`src/rtl/pc_seq_monitor.sv`:
```
// pc_seq_monitor: receive-side checker for the pc counter.
// Samples cnt_q/cnt_qn on each cnt_vld strobe and locks onto the count.
// Reports complement and sequence errors, and keeps saturating error and
// wrap statistics.
// Optional feature macro: PC_SEQ_MON_DOWN_EN adds the cnt_dn input for
// down-count checking. Without it, only up-counting is checked.
module pc_seq_monitor #(
   parameter int unsigned W           = 2,
   parameter int unsigned ERR_CNT_W   = 8,
   parameter bit          STOP_ON_ERR = 1'b0
) (
   input  logic                 clk,
   input  logic                 rst,
   input  logic                 cnt_vld,
   input  logic [W-1:0]         cnt_q,
   input  logic [W-1:0]         cnt_qn,
`ifdef PC_SEQ_MON_DOWN_EN
   input  logic                 cnt_dn,
`endif
   input  logic                 clr,
   output logic                 locked,
   output logic [W-1:0]         exp_q,
   output logic                 err_compl,
   output logic                 err_seq,
   output logic                 err_sticky,
   output logic [ERR_CNT_W-1:0] err_cnt,
   output logic [ERR_CNT_W-1:0] wrap_cnt
);

   localparam logic [1:0] ST_IDLE  = 2'd0;
   localparam logic [1:0] ST_TRACK = 2'd1;
   localparam logic [1:0] ST_HALT  = 2'd2;

   localparam logic [W-1:0]         CNT_ONE  = W'(1);
   localparam logic [W-1:0]         CNT_ZERO = '0;
   localparam logic [W-1:0]         CNT_ONES = '1;
   localparam logic [ERR_CNT_W-1:0] STAT_ONE = ERR_CNT_W'(1);
   localparam logic [ERR_CNT_W-1:0] STAT_MAX = '1;

   logic [1:0]           state_q, state_d;
   logic                 locked_q, locked_d;
   logic [W-1:0]         exp_cnt_q, exp_cnt_d;
   logic                 compl_q, compl_d;
   logic                 seq_q, seq_d;
   logic                 sticky_q, sticky_d;
   logic [ERR_CNT_W-1:0] errc_q, errc_d;
   logic [ERR_CNT_W-1:0] wrap_q, wrap_d;

   logic                 dn;
   logic                 compl_ok;
   logic                 seq_bad;
   logic                 wrap_hit;
   logic [W-1:0]         nxt_exp;

`ifdef PC_SEQ_MON_DOWN_EN
   assign dn = cnt_dn;
`else
   assign dn = 1'b0;
`endif

   // Per-sample checks: complement match, sequence match, and next prediction.
   always_comb begin
      compl_ok = (cnt_qn == ~cnt_q);
      seq_bad  = (cnt_q != exp_cnt_q);
      nxt_exp  = dn ? (cnt_q - CNT_ONE) : (cnt_q + CNT_ONE);
      wrap_hit = (cnt_q == (dn ? CNT_ZERO : CNT_ONES));
   end

   // FSM and statistics next-state. Error pulses default low every cycle.
   always_comb begin
      state_d   = state_q;
      exp_cnt_d = exp_cnt_q;
      compl_d   = 1'b0;
      seq_d     = 1'b0;
      sticky_d  = sticky_q;
      errc_d    = errc_q;
      wrap_d    = wrap_q;
      if (cnt_vld) begin
         case (state_q)
            ST_IDLE: begin
               if (compl_ok) begin
                  exp_cnt_d = nxt_exp;
                  state_d   = ST_TRACK;
               end else begin
                  compl_d  = 1'b1;
                  sticky_d = 1'b1;
                  errc_d   = (errc_q == STAT_MAX) ? errc_q : errc_q + STAT_ONE;
               end
            end
            ST_TRACK: begin
               compl_d = ~compl_ok;
               seq_d   = seq_bad;
               // A sequence error either halts or resyncs. A complement error
               // alone still advances the prediction from the sampled value.
               if (seq_bad && STOP_ON_ERR) begin
                  state_d = ST_HALT;
               end else begin
                  exp_cnt_d = nxt_exp;
               end
               if (!compl_ok || seq_bad) begin
                  sticky_d = 1'b1;
                  errc_d   = (errc_q == STAT_MAX) ? errc_q : errc_q + STAT_ONE;
               end else if (wrap_hit) begin
                  wrap_d = (wrap_q == STAT_MAX) ? wrap_q : wrap_q + STAT_ONE;
               end
            end
            ST_HALT: begin
               state_d = ST_HALT;
            end
            default: begin
               state_d = ST_IDLE;
            end
         endcase
      end
      locked_d = (state_d == ST_TRACK);
   end

   // State registers. Reset takes priority over clear, and clear over a sample.
   always_ff @(posedge clk) begin
      if (rst || clr) begin
         state_q   <= ST_IDLE;
         locked_q  <= 1'b0;
         exp_cnt_q <= '0;
         compl_q   <= 1'b0;
         seq_q     <= 1'b0;
         sticky_q  <= 1'b0;
         errc_q    <= '0;
         wrap_q    <= '0;
      end else begin
         state_q   <= state_d;
         locked_q  <= locked_d;
         exp_cnt_q <= exp_cnt_d;
         compl_q   <= compl_d;
         seq_q     <= seq_d;
         sticky_q  <= sticky_d;
         errc_q    <= errc_d;
         wrap_q    <= wrap_d;
      end
   end

   assign locked     = locked_q;
   assign exp_q      = exp_cnt_q;
   assign err_compl  = compl_q;
   assign err_seq    = seq_q;
   assign err_sticky = sticky_q;
   assign err_cnt    = errc_q;
   assign wrap_cnt   = wrap_q;

endmodule

```
`config.mk`:
```
export PLATFORM = asap7
export DESIGN_NAME = pc_seq_monitor
export DESIGN_NICKNAME = d
export VERILOG_FILES = /design/src/rtl/pc_seq_monitor.sv
export SDC_FILE = /design/constraint.sdc
export NUM_CORES = 1
export LEC_CHECK = 0
export BUFFER_PORTS_ARGS = -buffer_cell BUFx4_ASAP7_75t_R
export CAP_MARGIN = 25
export CORE_MARGIN = 2
export CORE_UTILIZATION = 53
export CORNER = WC
export CTS_CLUSTER_DIAMETER = 50
export DETAILED_ROUTE_END_ITERATION = 6
export PLACE_DENSITY = 0.88
export SLEW_MARGIN = 30
export SYNTH_ARGS = -nofsm -noshare
export SYNTH_HDL_FRONTEND = slang
export SYNTH_SLANG_ARGS = --single-unit
```
`constraint.sdc`:
```
# times in ps, capacitances in fF
create_clock -name clk -period 510 [get_ports clk]
set_input_delay 51 -clock clk [delete_from_list [all_inputs] [get_ports clk]]
set_output_delay 51 -clock clk [all_outputs]
set_load 3 [all_outputs]
```
==> out/results.tsv, run 1 <==
stage	metric	value	unit
floorplanning	initial_core_util	55.23	%
clock_tree	cts_buffers	3	
placed_design	hpwl	268.2	microns
worst_setup_path	endpoint_kind	flop	
power_and_ir_drop	swShare	24.72	%
global_routing	overflow	0	
logic_synthesis	synth_top_cell_area_share	38.68	%
worst_setup_path	crit_end	wrap_cnt[6]	
clock_tree	clk_latency	71	ps
power_and_ir_drop	powerDensity	3271	mW/mm^2
clock_tree	cts_tree	done	
logic_synthesis	ys.flop_type	DFFHQNx1	
run_status	status	completed	
floorplanning	die_area	96.87	sq um
route	routed_wl	323	microns
timing	worst_slew_pin_slew	151.0	ps
logic_synthesis	netlist_top_cells_count	26 x INVx1, 24 x DFFHQNx1, 9 x AND2x2	
route	firstDrtPassIters	2	
worst_setup_path	setup.worst_path.start	wrap_cnt[2]	
route	drc	0	
cells_and_area	drive_gt1_share	40.72	%
worst_setup_path	crit_type	flop to flop	
worst_setup_path	worstPathMaxFanout	7	
worst_setup_path	crit_required	567	ps
clock_tree	cts_setup_buffers	0	
clock_tree	htreeDepth	1	
global_routing	grt_max_degree	16	
power_and_ir_drop	intPower	0.05383	mW
floorplanning	die_h	9.842	microns
clock_tree	cts-root-buf	BUFx2	
logic_synthesis	async_flop_share	0	%
floorplanning	coreArea	32.76	sq um
logic_synthesis	yosysSeqAreaShare	38.68	%
floorplanning	die_w	9.842	microns
worst_setup_path	timing.rr.start	wrap_cnt[2]	
placed_design	io_buffers	29	
clock_tree	cts_buffer_depth	2	
global_routing	first_global_vias	1131	
timing	slew_violations	0	
timing	timing.slew.headroom	52.82	%
cells_and_area	areaGrowthSynthToFinish	21.51	%
timing	min_period	415.0	ps
logic_synthesis	yosys_warnings	1	
timing	setup_viol	0	
job	maxCapViolCount	0	
placed_design	pre_cts_ws	98.11	ps
placed_design	placed_cells	205	
timing	timing.final.crit_share	81.38	%
route	first_iter_violations	20	
power_and_ir_drop	p_leak	320.0	nW
route	dr_total_vias	1236	
logic_synthesis	yosys.area.top_type	DFFHQNx1	
clock_tree	clk_pin_slew	59	ps
cells_and_area	diodes	0	
timing	setup_slack	94.96	ps
route	wl_per_cell	1.545	microns
power_and_ir_drop	clkPwrFrac	23.9	%
logic_synthesis	syn_nets	149	
power_and_ir_drop	p_sw	0.01778	mW
logic_synthesis	post_synth.cell_area_avg	0.1283	sq um
route	via_per_inst	5.914	
floorplanning	rows	21	
logic_synthesis	synth_area	18.09	sq um
cells_and_area	final_util	67.11	%
logic_synthesis	ys_ff_latch	24	
logic_synthesis	synthTopCellsByArea	DFFHQNx1 39%, INVx1 6.3%, AOI21x1 5.2%	
global_routing	grt_pass1_wl	530	microns
hold_path	hp-class	input pin to flop	
worst_setup_path	r2r_setup_slack	95	ps
logic_synthesis	postSynthCellCount	141	
worst_setup_path	worstPathArrival	472	ps
worst_setup_path	rr_endpoint	wrap_cnt[6]	
logic_synthesis	yosysUniqueCellTypes	30	
cells_and_area	nets	177	
timing	finalSetupTns	0	ps
power_and_ir_drop	p_total	0.07193	mW
cells_and_area	instances_no_fill	209	
timing	rsz0062_at_grt	no	
route	ant_nets	0	
power_and_ir_drop	p_comb_share	13.8	%
floorplanning	ioPinCount	30	
timing	fin_worst_skew	5.724	ps
logic_synthesis	synth.most_common_cell	INVx1	
power_and_ir_drop	vdd_drop_max	2.390	mV
global_routing	grt_use_total	4.121	%
timing	finalHoldViolCount	0	
placed_design	place_congestion	0.4874	
worst_setup_path	cp-start-kind	flop	
timing	max_freq	2.409	GHz
clock_tree	numClockSinks	24	
worst_setup_path	r2r_cells	5	
power_and_ir_drop	seq_power_share	62.3	%
how the worst min path moves through the flow:
stage / start / to / slack (ps) / cells past startpoint
finish: cnt_vld / state_q[1] / 25 / 3
global route: cnt_vld / state_q[1] / 22 / 3
CTS: cnt_vld / state_q[1] / 5 / 2
detailed placement: err_sticky / err_sticky / 80 / 1
global placement: err_sticky / err_sticky / 79 / 1
floorplan: cnt_vld / state_q[1] / 55 / 1
cell families (layout without fill, tap and decap cells):
group	count (synthesis)	count (layout)	share of synthesized area, %
simple gates	44	44	24.66
buf+inv	34	60	9.831
compound gates	29	29	17.89
flops	24	24	38.68
xor+xnor	10	10	8.944
layout make-up:
cell class / instances / area (sq um)
timing repair buffer: 30 / 3.033
clock buffer: 3 / 0.2187
inverter: 27 / 1.196
multi-input combinational: 83 / 9.317
fill: 180 / 10.77
tap: 42 / 1.225
sequential: 24 / 6.998
placed cells by master, fill, tap and decap left out, drive strengths merged:
cell type / instances
AND2: 9
AND3: 5
AND4: 3
AND5: 1
AO21: 6
AO32: 1
AOI21: 8
AOI211: 1
BUF: 33
DFFHQN: 24
INV: 27
NAND2: 4
NAND3: 2
NOR2: 5
NOR3: 2
OA21: 2
OA211: 7
OAI21: 4
OR2: 3
OR3: 6
OR4: 3
OR5: 1
XNOR2: 5
XOR2: 5
metal layers:
metal | global-route usage (%) | wire length [microns]
M3 | 7.871 | 150
M2 | 8.785 | 135
M7 | 0 | 0
M6 | 0 | 0
M5 | 1.385 | 11
M4 | 2.104 | 24
state kept, by name (all words and copies together), names as in the netlist:
signal	flops
wrap_cnt	8
state_q	2
exp_q	2
err_compl	1
locked	1
err_cnt	8
err_seq	1
err_sticky	1
worst max-delay path, cell delays in order (launching register included):
cell	delay, ps
DFFHQNx1	108
OR5x1	95
OR4x1	67
AND4x2	48
NAND3x2	36
AND3x2	45
stage by stage:
stage               hold slack [ps]  area (sq um)
floorplan                     55.08         18.09
global placement              79.40         21.70
detailed placement            80.31         21.70
CTS                           4.829         21.91
global route                  21.67         21.99
finish                        25.40         21.99
repair_timing:
action                                 4_1_cts  5_1_grt
gates resized for setup                      0        0
hold buffers                                 0        1
endpoints found under the hold margin        0        1
power groups by stage:
stage	Sequential [mW]	Combinational [mW]	Clock, mW
detailed placement	0.0467	0.00988	0
finish	0.0448	0.00992	0.0172
CTS	0.0448	0.00991	0.0172
global placement	0.0467	0.00981	0
floorplan	0.0466	0.00698	0
global route	0.0449	0.0104	0.0189
No activity file was read; power rests on OpenSTA's default activity.
==> inputs of run 2 (changes only) <==
--- a/config.mk
+++ b/config.mk
@@ -8,11 +8,11 @@
 export BUFFER_PORTS_ARGS = -buffer_cell BUFx4_ASAP7_75t_R
 export CAP_MARGIN = 25
 export CORE_MARGIN = 2
-export CORE_UTILIZATION = 53
+export CORE_UTILIZATION = 49
 export CORNER = WC
 export CTS_CLUSTER_DIAMETER = 50
 export DETAILED_ROUTE_END_ITERATION = 6
-export PLACE_DENSITY = 0.88
+export PLACE_DENSITY = 0.86
 export SLEW_MARGIN = 30
 export SYNTH_ARGS = -nofsm -noshare
 export SYNTH_HDL_FRONTEND = slang
==> constraint.sdc (replaced) <==
# times in ps, capacitances in fF
create_clock -name clk -period 380 [get_ports clk]
set_input_delay 38 -clock clk [delete_from_list [all_inputs] [get_ports clk]]
set_output_delay 38 -clock clk [all_outputs]
set_load 3 [all_outputs]
==> run 2 against run 1 <==
Sequential share of layout area decreased by 1.8 points. Combinational power increased by 41%. First-iteration DRC count increased by 45%. Wire length increased by 11%. Worst setup slack got worse by 93 ps. Highest routed layer unchanged.
==> out/results.tsv, run 2 (same netlist as run 1, synthesis figures left out) <==
stage	metric	value	unit
clock_tree	cts_tree	done	
cells_and_area	final_util	68.51	%
cells_and_area	layout_common_cells	29 x BUFx4, 25 x INVx1, 24 x DFFHQNx1, 20 x BUFx2, 9 x AND2x2	
floorplanning	die_area	101.5	sq um
clock_tree	clk_pin_slew	63	ps
worst_setup_path	worstPathMaxFanout	7	
timing	finalHoldViolCount	0	
cells_and_area	final_common_cell	BUFx4	
timing	slew_violations	0	
worst_setup_path	crit_type	flop to flop	
clock_tree	clk_latency	73	ps
timing	fin_hold_ws	11.91	ps
placed_design	hpwl	295.3	microns
power_and_ir_drop	vdd_drop_max	1.538	mV
cells_and_area	nets	193	
timing	worst_slew_pin_slew	150.6	ps
worst_setup_path	r2r_setup_slack	2	ps
worst_setup_path	endpoint_kind	flop	
power_and_ir_drop	clkPwrFrac	27.3	%
timing	min_period	377.6	ps
hold_path	hp-start	cnt_vld	
power_and_ir_drop	p_sw	0.02513	mW
power_and_ir_drop	p_leak	347.6	nW
worst_setup_path	cp-start-kind	flop	
floorplanning	die_h	10.08	microns
global_routing	grt_max_degree	16	
cells_and_area	drive_gt1_share	46.74	%
route	via_per_inst	5.934	
hold_path	hold_path_depth	3	
global_routing	overflow	0	
timing	rsz0062_at_grt	yes	
clock_tree	htreeDepth	1	
power_and_ir_drop	powerDensity	4371	mW/mm^2
floorplanning	initial_core_util	53.24	%
floorplanning	die_w	10.08	microns
hold_path	hp-class	input pin to flop	
floorplanning	coreArea	33.99	sq um
global_routing	first_global_vias	1314	
power_and_ir_drop	intPower	0.07629	mW
route	routed_wl	357	microns
worst_setup_path	timing.rr.start	exp_q[1]	
timing	max_freq	2.648	GHz
route	first_iter_violations	29	
hold_path	worstHoldEndpoint	state_q[1]	
timing	timing.slew.headroom	52.92	%
placed_design	place_congestion	0.5178	
placed_design	io_buffers	29	
floorplanning	ioPinCount	30	
clock_tree	cts_buffers	3	
clock_tree	cts_buffer_depth	2	
route	drc	0	
route	ant_nets	0	
power_and_ir_drop	swShare	24.69	%
timing	fin_worst_skew	6.721	ps
power_and_ir_drop	p_comb_share	13.8	%
cells_and_area	areaGrowthSynthToFinish	28.69	%
job	maxCapViolCount	0	
route	dr_total_vias	1341	
timing	setup_viol	0	
clock_tree	numClockSinks	24	
worst_setup_path	r2r_cells	5	
global_routing	grt_use_total	4.439	%
floorplanning	rows	21	
route	firstDrtPassIters	2	
timing	timing.final.crit_share	99.37	%
power_and_ir_drop	seq_power_share	58.9	%
worst_setup_path	rr_endpoint	wrap_cnt[3]	
route	wl_per_cell	1.580	microns
cells_and_area	diodes	0	
worst_setup_path	worstPathArrival	431	ps
run_status	status	completed	
worst_setup_path	crit_required	433	ps
global_routing	grt_pass1_wl	588	microns
clock_tree	cts-root-buf	BUFx2	
[run 2: cell types whose count changed in the layout (fill, tap and decap cells not counted)]
cell    previous run  this run
INVx2              1         2
BUFx4f             0         1
BUFx2              4        20
INVx1             26        25
[run 2: how the worst max path moves through the flow]
stage	startpoint	endpoint	slack, ps	depth (start not counted)
after floorplan	wrap_cnt[2]	wrap_cnt[3]	-15	6
after global placement	err_cnt[5]	err_cnt[2]	13	5
after detailed placement	wrap_cnt[2]	wrap_cnt[3]	8	5
after CTS	exp_q[1]	wrap_cnt[3]	2	5
after global routing	wrap_cnt[3]	wrap_cnt[3]	-6	5
final	exp_q[1]	wrap_cnt[3]	2	5
[run 2: layout make-up]
cell class	count	area (sq um)
Tap cell	42	1.225
Multi-Input combinational cell	83	9.317
Timing Repair Buffer	46	4.199
Inverter	27	1.210
Sequential cell	24	6.998
Fill cell	170	10.70
Clock buffer	4	0.3353
[run 2: what timing repair did]
item,in CTS,in global routing
gates resized for setup,0,1
hold buffers,1,0
hold endpoints to repair,1,0
setup buffers,0,1
endpoints found under the setup margin,0,4
[run 2: critical path, cell delays in order, from the launching register on]
cell,delay (ps)
DFFHQNx1,97
XOR2x2,60
AND2x2,34
AND4x2,82
AO21x1,41
AND3x2,41
[run 2: per-layer routing]
metal	GRT usage [%]	vias up	routed length, microns
M4	2.494	16	37
M5	1.076	0	7
M1	-	543	-
M7	0	-	0
M2	8.345	703	128
M6	0	0	0
M3	9.572	79	184
[run 2: through the flow]
step / setup TNS (ps) / instances / area [sq um] / power [mW] / setup slack, ps
after floorplan: -40.59 / 141 / 18.09 / 0.07190 / -15.15
after global placement: 0 / 220 / 22.79 / 0.07616 / 12.56
after detailed placement: 0 / 220 / 22.79 / 0.07638 / 7.578
after CTS: 0 / 225 / 23.20 / 0.1018 / 2.316
after global routing: -10.61 / 226 / 23.28 / 0.1044 / -5.952
final: 0 / 226 / 23.28 / 0.1018 / 2.404
[run 2: power groups by stage]
stage,sequential (mW),combinational [mW],clock (mW)
floorplan,0.0626,0.00931,0
global placement,0.0625,0.0137,0
detailed placement,0.0625,0.0139,0
CTS,0.0600,0.0140,0.0278
global route,0.0601,0.0147,0.0296
finish,0.0600,0.0140,0.0278
